## src/rtl/adder.sv

```systemverilog
// Registered 5-bit unsigned adder with bit-level operand ports.
// A ripple-carry chain of five full adders feeds a single output register.
module adder (
  input  logic clk,
  input  logic rst,
  input  logic a4,
  input  logic a3,
  input  logic a2,
  input  logic a1,
  input  logic a0,
  input  logic b4,
  input  logic b3,
  input  logic b2,
  input  logic b1,
  input  logic b0,
  output logic q4,
  output logic q3,
  output logic q2,
  output logic q1,
  output logic q0,
  output logic overflow
);

  logic [4:0] a;
  logic [4:0] b;
  logic [4:0] sum;
  logic [5:0] carry;
  logic [4:0] q_r;
  logic       overflow_r;

  assign a = {a4, a3, a2, a1, a0};
  assign b = {b4, b3, b2, b1, b0};

  // Explicit full-adder chain; carry[i] is the carry into stage i.
  always_comb begin
    sum   = '0;
    carry = '0;
    for (int i = 0; i < 5; i++) begin
      sum[i]       = a[i] ^ b[i] ^ carry[i];
      carry[i + 1] = (a[i] & b[i]) | (carry[i] & (a[i] ^ b[i]));
    end
  end

  always_ff @(posedge clk or posedge rst) begin
    if (rst) begin
      q_r        <= '0;
      overflow_r <= 1'b0;
    end else begin
      q_r        <= sum;
      overflow_r <= carry[5];
    end
  end

  // Outputs come straight from the register: no input-to-output path.
  assign q4       = q_r[4];
  assign q3       = q_r[3];
  assign q2       = q_r[2];
  assign q1       = q_r[1];
  assign q0       = q_r[0];
  assign overflow = overflow_r;

endmodule

```

## config.mk

```make
export PLATFORM = asap7
export DESIGN_NAME = adder
export DESIGN_NICKNAME = d
export VERILOG_FILES = /design/src/rtl/adder.sv
export SDC_FILE = /design/constraint.sdc
export NUM_CORES = 1
export LEC_CHECK = 0
export BUFFER_PORTS_ARGS = -buffer_cell BUFx2_ASAP7_75t_R
export CELL_PAD_IN_SITES_DETAIL_PLACEMENT = 1
export CELL_PAD_IN_SITES_GLOBAL_PLACEMENT = 1
export CORE_AREA = 1 1 5.1 5.3
export CORNER = TC
export CTS_CLUSTER_SIZE = 25
export DETAILED_ROUTE_END_ITERATION = 10
export DIE_AREA = 0 0 6.1 6.3
export PLACE_DENSITY_LB_ADDON = 0.1
export SKIP_CTS_REPAIR_TIMING = 1
export SLEW_MARGIN = 20
export SYNTH_ARGS = -nofsm -noshare
export SYNTH_HDL_FRONTEND = slang
export SYNTH_SLANG_ARGS = --single-unit
```

## constraint.sdc

```tcl
# times in ps, capacitances in fF
create_clock -name clk -period 205 [get_ports clk]
set_input_delay 10.25 -clock clk [delete_from_list [all_inputs] [get_ports clk]]
set_output_delay 10.25 -clock clk [all_outputs]
set_load 2 [all_outputs]
```

==> summary.md, run 1 <==
| Metric | Value |
|---|---|
| Status | `finished, final reports clean` |
| Die area | `38.4 um2` |
| Avg Vias per Cell | `3.22` |
| Area of the multi-input gates | `between 1 and 1.5 um2` |
| Global route total overflow | `0` |
| First-pass GRT wire length | `131 um` |
| Worst setup path class | `in -> reg` |
| Root buffer cell | `BUFx2` |
| Routed Antenna Nets | `0` |
| CP max FO | `2` |
| CTS sink count | `6` |
| DR pass1 iterations | `2` |
| DR DRC count | `0` |
| Yosys warns | `1` |
| Core Rows | `15` |
| Post-synth top flop | `DFFASRHQNx1` |
| Hold Vio Cnt, Final | `0` |
| Via count | `approximately 290` |
| Core area | `16.4 um2` |
| Final setup TNS | `0 ps` |
| Hold Path Class | `in -> reg` |
| WL final | `74 um` |
| N_diodes | `0` |
| Vert. Die Dim | `6.30 um` |
| Required time of the critical path | `221 ps` |
| Cell variety after synth | `6` |
| Post-synthesis sequential area ratio | `between 50% and 60%` |
| Mapped cell area | `approximately 4.1 um2` |
| Slew Viols, Final | `0` |
| Fmax achieved | `5.09 GHz` |
| Vias in the first global route | `334` |
| Leak | `approximately 4.3 nW` |
| Post-detail-place hpwl | `around 72 um` |
| Area occupied by registers | `2.27 um2` |
| Worst Max-Slew Pin Slew | `48.3 ps` |
| Avg WL per Cell | `around 0.83 um` |
| CTS max path bufs | `2` |
| Comb pwr share | `between 30% and 40%` |
| Total power | `0.0000953 W` |
| Critical path cell sequence | `BUFx12f -> AND2x4 -> FAx1 -> INVx1 -> FAx1 -> INVx1 -> FAx1 -> INVx1 -> FAx1 -> INVx1` |
| VDD IR-drop max | `about 2700 uV` |
| Crit path launch | `a0` |
| Power per Cell Area | `about 13,000 mW/mm2` |
| Htree depth | `1` |
| Mean Syn Cell Area | `approximately 0.14 um2` |
| Setup crit end kind | `flip-flop` |
| Starting density of the core | `between 20% and 30%` |
| Layout fillers | `122` |
| Final Cycle Share | `between 90 and 100%` |
| Sw power | `about 0.000028 W` |
| Internal power | `around 0.000067 W` |
| Final setup vio count | `0` |
| RSZ-0062 raised after global routing | `true` |
| Flop pwr share | `between 30% and 40%` |
| Largest net degree at the start of global routing | `7` |
| Max-cap violations | `0` |
| Count of state elements after synthesis | `6` |
| DR iter-0 viols | `8` |
| Final #Nets | `77` |
| Worst Min Path Start | `a2` |
| Share of layout cells above drive strength 1 | `between 40 and 50%` |
| Worst rel slew slack | `84.9%` |
| Crit path largest cell delay | `~42 ps` |
| Fraction of registers with async set/reset | `100%` |
| Cts bufs inserted | `3` |
| Largest area contributor in the netlist | `DFFASRHQNx1` |
| Leading post-synthesis cells by cell area | `DFFASRHQNx1 56%, FAx1 20%, INVx1 16%` |
| Final min period | `197 ps` |
| IO buf count | `17` |
| Cells after synthesis | `28` |
| IO Pins | `18` |
| CP Launch Type | `input pin` |
| Post-synth top cells | `15 x INVx1, 6 x DFFASRHQNx1, 4 x FAx1` |
| RePlAce Congestion | `roughly 0.49` |
| Switching share of total power | `between 20% and 30%` |
| Top-area cell type share of the netlist area | `a little under three fifths` |
| CTS tree | `done` |
| Power share of the clock group | `between 20% and 30%` |
| Synth-to-layout area growth | `82.4%` |
| Worst EP arrival | `213 ps` |
| Die X | `approximately 6.1 um` |
| Clk slew on worst S/H paths | `12 ps` |
| Top-count cell post-synth | `INVx1` |
| Slowest-stage cell, CP | `FAx1` |
| GR Util All Layers | `approximately 3%` |
worst max-delay path, delay by kind of cell:
| kind | cells | cell delay, ps |
|---|---|---|
| AND/OR/NAND/NOR | 1 | 18 |
| adder cells (fa/ha/maj) | 4 | 106 |
| buffers and inverters | 5 | 77 |
flip-flops by register name, summed over array words and instances, names as in the netlist:
register and count:
q_r 5, overflow 1
final timing paths:
check / end / depth (start not counted)
worst max-delay path: q_r[4] / 10
worst min-delay path: q_r[2] / 3
max in group asynchronous: overflow / 4
min in group asynchronous: q_r[1] / 4
cells by family after synthesis:
| kind of cell | after synthesis | share of synthesized area, % |
|---|---|---|
| buffers and inverters | 15 | 16.2 |
| flip-flops | 6 | 56.1 |
| adder cells (fa/ha/maj) | 4 | 20.1 |
| XOR/XNOR | 1 | 4.32 |
| AND/OR/NAND/NOR | 1 | 2.16 |
| other | 1 | 1.08 |
area by class of cell:
| type | count | share of cell area, % |
|---|---|---|
| tie | 6 | 3.55 |
| multi-input combinational | 6 | 15.4 |
| sequential | 6 | 30.8 |
| clock buffer | 3 | 2.96 |
| tap | 30 | 11.8 |
| inverter | 15 | 8.88 |
| timing repair buffer | 23 | 26.6 |
stage by stage:
step                      area (um2)  setup WS, ps  utilization [%]  std cells  hold WS (ps)
after global routing            7.39         -6.29             45.1         89          3.21
after CTS                       6.78         -2.93             41.3         85         -17.2
after detailed placement        6.56         -42.7             40.0         82          21.0
after global placement          6.56         -32.0             40.0         82          20.6
after floorplan                 4.27         -7.62                -         33          1.80
final                           7.39          8.35             45.1         89          4.09
placed cells by master, fill, tap and decap left out:
cell and instances:
XOR2x1 1, FAx1 4, BUFx12f 1, INVx1 15, TIEHIx1 6, BUFx6f 1
DFFASRHQNx1 6, BUFx3 2, AND2x4 1, BUFx2 22
power groups by stage:
stage | Combinational [W] | Sequential, W | Clock, W
floorplan | 0.0000149 | 0.0000384 | 0
global placement | 0.0000275 | 0.0000384 | 0
detailed placement | 0.0000283 | 0.0000385 | 0
CTS | 0.0000283 | 0.0000380 | 0.0000264
global route | 0.0000334 | 0.0000381 | 0.0000287
finish | 0.0000312 | 0.0000379 | 0.0000261
layer usage:
layer,share of wire (%),track usage [%],wire length (um),vias up
M6,0,0,0,0
M5,11,3.92,8,0
M4,18,2.52,13,8
M3,49,5.21,36,21
M1,-,-,-,114
M2,20,3.43,15,144
M7,0,0,0,-
Note: power is estimated with default switching activity, not from simulation.
==> run 2: changes to the inputs <==
--- a/config.mk
+++ b/config.mk
@@ -6,7 +6,7 @@
 export NUM_CORES = 1
 export LEC_CHECK = 0
 export BUFFER_PORTS_ARGS = -buffer_cell BUFx2_ASAP7_75t_R
-export CELL_PAD_IN_SITES_DETAIL_PLACEMENT = 1
+export CELL_PAD_IN_SITES_DETAIL_PLACEMENT = 0
 export CELL_PAD_IN_SITES_GLOBAL_PLACEMENT = 1
 export CORE_AREA = 1 1 5.1 5.3
 export CORNER = TC
==> run 2 against run 1 <==
Wire length fell by 24%. Die area did not move. Critical endpoint unchanged. Worst setup slack improved by 2.7 ps. Combinational power fell by 5%. Total power fell by 2.3%. Final cell count fell by 1.1%. Flip-flop and latch count did not move. Maximum frequency rose by 1.4%. Sequential power barely moved.
==> summary.md, run 2 (same netlist as run 1, synthesis figures left out) <==
| Metric | Value |
|---|---|
| Hold Path Class | `in -> async` |
| Hold Vio Cnt, Final | `0` |
| Worst setup path class | `in -> reg` |
| CP Launch Type | `input pin` |
| Internal power | `between 0.00006 and 0.00007 W` |
| CTS max path bufs | `2` |
| Setup crit end kind | `flip-flop` |
| M3 wire len | `19 um` |
| RSZ-0062 raised after global routing | `false` |
| Layout fillers | `around 110` |
| Worst EP arrival | `210 ps` |
| N_diodes | `0` |
| Slowest-stage cell, CP | `FAx1` |
| Worst Max-Slew Pin Slew | `46.3 ps` |
| Power per Cell Area | `13,000 mW/mm2` |
| Placed insts | `roughly 80` |
| Die area | `38.4 um2` |
| DR iter-0 viols | `4` |
| Sw power | `0.0000268 W` |
| Most frequent cells in the layout | `21 x BUFx2, 15 x INVx1, 6 x DFFASRHQNx1, 6 x TIEHIx1, 4 x FAx1` |
| WL final | `approximately 56 um` |
| Leak | `3.96 nW` |
| Via count | `266` |
| Final worst setup slack | `~11 ps` |
| DR DRC count | `0` |
| Largest net degree at the start of global routing | `7` |
| Final Cycle Share | `between 90% and 100%` |
| Avg Vias per Cell | `approximately 3.0` |
| Die X | `6.10 um` |
| Final min period | `194 ps` |
| Slew Viols, Final | `0` |
| CTS sink count | `6` |
| Htree depth | `1` |
| Fin cells | `88` |
| Starting density of the core | `about a quarter` |
| Root buffer cell | `BUFx2` |
| Final #Nets | `76` |
| Max-cap violations | `0` |
| Required time of the critical path | `around 220 ps` |
| Post-detail-place hpwl | `57.4 um` |
| Dpl ws | `-37.0 ps` |
| Switching share of total power | `28.8%` |
| VDD IR-drop max | `2990 uV` |
| Final setup vio count | `0` |
| Share of layout cells above drive strength 1 | `about 45%` |
| IO buf count | `17` |
| Avg WL per Cell | `about 0.64 um` |
| Flop pwr share | `roughly two fifths` |
| Commonest non-fill, non-tap cell in the layout | `BUFx2` |
| Power share of the clock group | `between 20% and 30%` |
| IO Pins | `18` |
| Routed Antenna Nets | `0` |
| Global route total overflow | `0` |
| Top Layer Used | `M5` |
| Final setup TNS | `0 ps` |
| First-pass GRT wire length | `111 um` |
| GR Util All Layers | `2.51%` |
| Vert. Die Dim | `6.30 um` |
| Core area | `16.4 um2` |
| Area of the multi-input gates | `approximately 1.1 um2` |
| Hold_ws | `roughly 0.24 ps` |
| Crit path largest cell delay | `41 ps` |
| Status | `finished, final reports clean` |
| M4 wire len | `around 15 um` |
| Critical path cell sequence | `BUFx4f -> AND2x4 -> FAx1 -> INVx1 -> FAx1 -> INVx1 -> FAx1 -> INVx1 -> FAx1 -> INVx1` |
| CP max FO | `2` |
| RePlAce Congestion | `a little under 0.5` |
| Comb pwr share | `31.8%` |
| Clk slew on worst S/H paths | `11 ps` |
| Wl on M2 | `between 10 and 15 um` |
| Total power | `about 0.000093 W` |
| Fmax achieved | `roughly 5.2 GHz` |
| Vias in the first global route | `roughly 330` |
| Worst rel slew slack | `roughly 86%` |
| Area occupied by registers | `about 2.3 um2` |
| Cts bufs inserted | `3` |
| CTS tree | `done` |
| Synth-to-layout area growth | `77.0%` |
| Core Rows | `15` |
| Max reg flops | `5` |
| Most flops, register | `q_r` |
| DR pass1 iterations | `2` |
[run 2: cell types whose count changed in the layout (fill, tap and decap cells not counted), sizes merged]
cell and delta:
BUF -1
[run 2: power groups by stage]
stage	Clock [W]	Combinational (W)	Sequential [W]
2_1_floorplan	0	0.0000149	0.0000384
3_3_place_gp	0	0.0000275	0.0000384
3_5_place_dp	0	0.0000279	0.0000385
4_1_cts	0.0000264	0.0000279	0.0000380
5_1_grt	0.0000278	0.0000315	0.0000381
6_report	0.0000256	0.0000296	0.0000379
[run 2: final cells by class]
class / instances / share of cell area [%]
sequential: 6 / 31.7
tie: 6 / 3.66
timing repair buffer: 22 / 24.4
clock buffer: 3 / 3.05
tap: 30 / 12.2
multi-input combinational: 6 / 15.9
inverter: 15 / 9.15
[run 2: routing by layer]
metal | global-route usage, % | vias to the layer above
M5 | 3.92 | 0
M1 | - | 113
M4 | 2.98 | 8
M7 | 0 | -
M6 | 0 | 0
M2 | 2.70 | 124
M3 | 3.42 | 21
[run 2: final timing paths]
| kind | end | depth (start not counted) | slack (ps) | start |
|---|---|---|---|---|
| worst max-delay path | q_r[4] | 10 | 11 | b0 |
| worst min-delay path | q_r[1] | 3 | 0.2 | rst |
| max in group asynchronous | q_r[3] | 3 | 193 | rst |
| min in group clk | q_r[1] | 3 | 5 | a1 |
[run 2: critical path: cells and delay by family]
| family | cells | cell delay (ps) |
|---|---|---|
| and+or+nand+nor | 1 | 18 |
| buffers and inverters | 5 | 77 |
| adders and majority gates | 4 | 104 |
[run 2: metrics by stage]
stage / utilization, % / area, um2
CTS: 41.3 / 6.78
floorplan: - / 4.27
finish: 43.7 / 7.17
global placement: 40.0 / 6.56
global route: 43.7 / 7.17
detailed placement: 40.0 / 6.56
==> run 3: changes to the inputs <==
--- a/config.mk
+++ b/config.mk
@@ -10,10 +10,11 @@
 export CELL_PAD_IN_SITES_GLOBAL_PLACEMENT = 1
 export CORE_AREA = 1 1 5.1 5.3
 export CORNER = TC
+export CTS_BUF_LIST = BUFx2_ASAP7_75t_R BUFx4_ASAP7_75t_R BUFx8_ASAP7_75t_R
 export CTS_CLUSTER_SIZE = 25
 export DETAILED_ROUTE_END_ITERATION = 10
 export DIE_AREA = 0 0 6.1 6.3
-export PLACE_DENSITY_LB_ADDON = 0.1
+export PLACE_DENSITY_LB_ADDON = 0.05
 export SKIP_CTS_REPAIR_TIMING = 1
 export SLEW_MARGIN = 20
 export SYNTH_ARGS = -nofsm -noshare
==> run 3 against run 2 <==
Hold slack gained 1.9 ps. Worst setup slack lost 3.4 ps. Maximum frequency shrank 1.7%. Non-clock buffer count is the same. Highest routed layer unchanged. Die area is the same. Combinational power shrank 3%. Final area shrank 1.4%. Via count grew 0.38%. Wire length grew 11%. Final cell count is the same. Critical path depth is the same. Sequential power is essentially flat.
==> summary.md, run 3 (same netlist as run 1, synthesis figures left out) <==
| Metric | Value |
|---|---|
| IO buf count | `17` |
| Worst setup path class | `in -> reg` |
| CTS max path bufs | `2` |
| Worst Min Path Start | `b0` |
| Hold Path Class | `in -> reg` |
| Worst hold stages | `3` |
| Most flops, register | `q_r` |
| DR iter-0 viols | `13` |
| Worst Max-Slew Pin Slew | `46.6 ps` |
| WL final | `between 60 and 70 um` |
| Commonest non-fill, non-tap cell in the layout | `BUFx2` |
| RSZ-0062 raised after global routing | `false` |
| Core Rows | `15` |
| DR pass1 iterations | `2` |
| Fmax achieved | `a little over 5 GHz` |
| Slew Viols, Final | `0` |
| Share of layout cells above drive strength 1 | `44.8%` |
| Post-DP Area | `roughly 6.6 um2` |
| Die X | `approximately 6 um` |
| Final min period | `197 ps` |
| Vias in the first global route | `317` |
| Avg WL per Cell | `around 0.70 um` |
| Design Area, Final | `roughly 7.1 um2` |
| Die area | `just under 40 um2` |
| Htree depth | `1` |
| IO Pins | `18` |
| Worst rel slew slack | `between 80% and 90%` |
| Total power | `0.0000926 W` |
| Vert. Die Dim | `around 6.3 um` |
| Hold Path End | `q_r[0]` |
| Largest net degree at the start of global routing | `7` |
| Finished Core Util | `between 40 and 50%` |
| Final Cycle Share | `roughly 96%` |
| Leak | `between 3 and 4 nW` |
| CP Launch Type | `input pin` |
| GR peak layer | `M5` |
| Avg Vias per Cell | `a little over 3` |
| Final worst setup slack | `around 7.7 ps` |
| Synth-to-layout area growth | `74.5%` |
| Max reg flops | `5` |
| M2 usage | `between 3 and 4%` |
| Grt M4 use | `under 10%` |
| Post-detail-place hpwl | `between 60 and 70 um` |
| Setup crit end kind | `flip-flop` |
| CTS tree | `done` |
| Power per Cell Area | `13,100 mW/mm2` |
| Final #Nets | `76` |
| Global route total overflow | `0` |
| CP max FO | `2` |
| DR DRC count | `0` |
| Max-cap violations | `0` |
| Most frequent cells in the layout | `22 x BUFx2, 15 x INVx1, 6 x DFFASRHQNx1, 6 x TIEHIx1, 4 x FAx1` |
| Final setup vio count | `0` |
| Clk slew on worst S/H paths | `roughly 11 ps` |
| Cts bufs inserted | `3` |
| RePlAce Congestion | `approximately 0.50` |
| Via count | `between 200 and 300` |
| Wl on M2 | `13 um` |
| Worst EP arrival | `about 210 ps` |
| M3 wire len | `roughly 25 um` |
| M3 GRT Util | `under 10%` |
| CTS sink count | `6` |
| Routed Antenna Nets | `0` |
| Status | `finished, final reports clean` |
| Hold Vio Cnt, Final | `0` |
| Final setup TNS | `0 ps` |
| First-pass GRT wire length | `~120 um` |
| M4 wire len | `14 um` |
| VDD IR-drop max | `around 2300 uV` |
| GR Util All Layers | `under 10%` |
| Required time of the critical path | `roughly 220 ps` |
| N_diodes | `0` |
| Dpl ws | `-36.2 ps` |
| Starting density of the core | `between 20% and 30%` |
| Core area | `~16 um2` |
| Root buffer cell | `BUFx2` |
[run 3: cell types whose count changed in the layout (fill, tap and decap cells not counted)]
cell    delta
BUFx3      +1
BUFx6f     -1
BUFx4f     -1
BUFx2      +1
[run 3: worst max path at each step]
stage	slack, ps	cells past startpoint	startpoint	endpoint
after floorplan	-8	9	a0	q_r[4]
after global placement	-33	10	a0	q_r[4]
final	8	10	b0	q_r[4]
after CTS	3	10	a0	q_r[4]
after global routing	0.8	10	b0	q_r[4]
after detailed placement	-36	10	a0	q_r[4]
[run 3: layout make-up]
cell class	count	area (um2)
Clock buffer	3	0.219
Fill cell	100	9.33
Inverter	15	0.656
Multi-Input combinational cell	6	1.14
Sequential cell	6	2.27
Tap cell	30	0.875
Tie cell	6	0.262
Timing Repair Buffer	22	1.65
[run 3: routing by layer]
metal	up-vias	part of all wire (%)
M2	122	21
M7	-	0
M4	8	23
M6	0	0
M5	0	13
M3	25	40
M1	112	-
[run 3: per-stage QoR]
| step | std cells | hold WS (ps) |
|---|---|---|
| 6_report | 88 | 2.13 |
| 5_1_grt | 88 | 0.0654 |
| 4_1_cts | 85 | -16.9 |
| 3_5_place_dp | 82 | 20.7 |
| 3_3_place_gp | 82 | 20.5 |
| 2_1_floorplan | 33 | 1.80 |
[run 3: where the power goes]
part | internal, W | leakage, nW | total [W] | switching [W]
Clock | 0.0000148 | 0.205 | 0.0000258 | 0.0000110
Sequential | 0.0000365 | 1.08 | 0.0000380 | 0.00000146
Combinational | 0.0000143 | 2.51 | 0.0000288 | 0.0000146
Total | 0.0000655 | 3.79 | 0.0000926 | 0.0000270
[run 3: critical path, cell delays in order]
cell and delay [ps]:
BUFx2 17, AND2x4 19, FAx1 19, INVx1 17, FAx1 22, INVx1 17
FAx1 22, INVx1 17, FAx1 40, INVx1 12
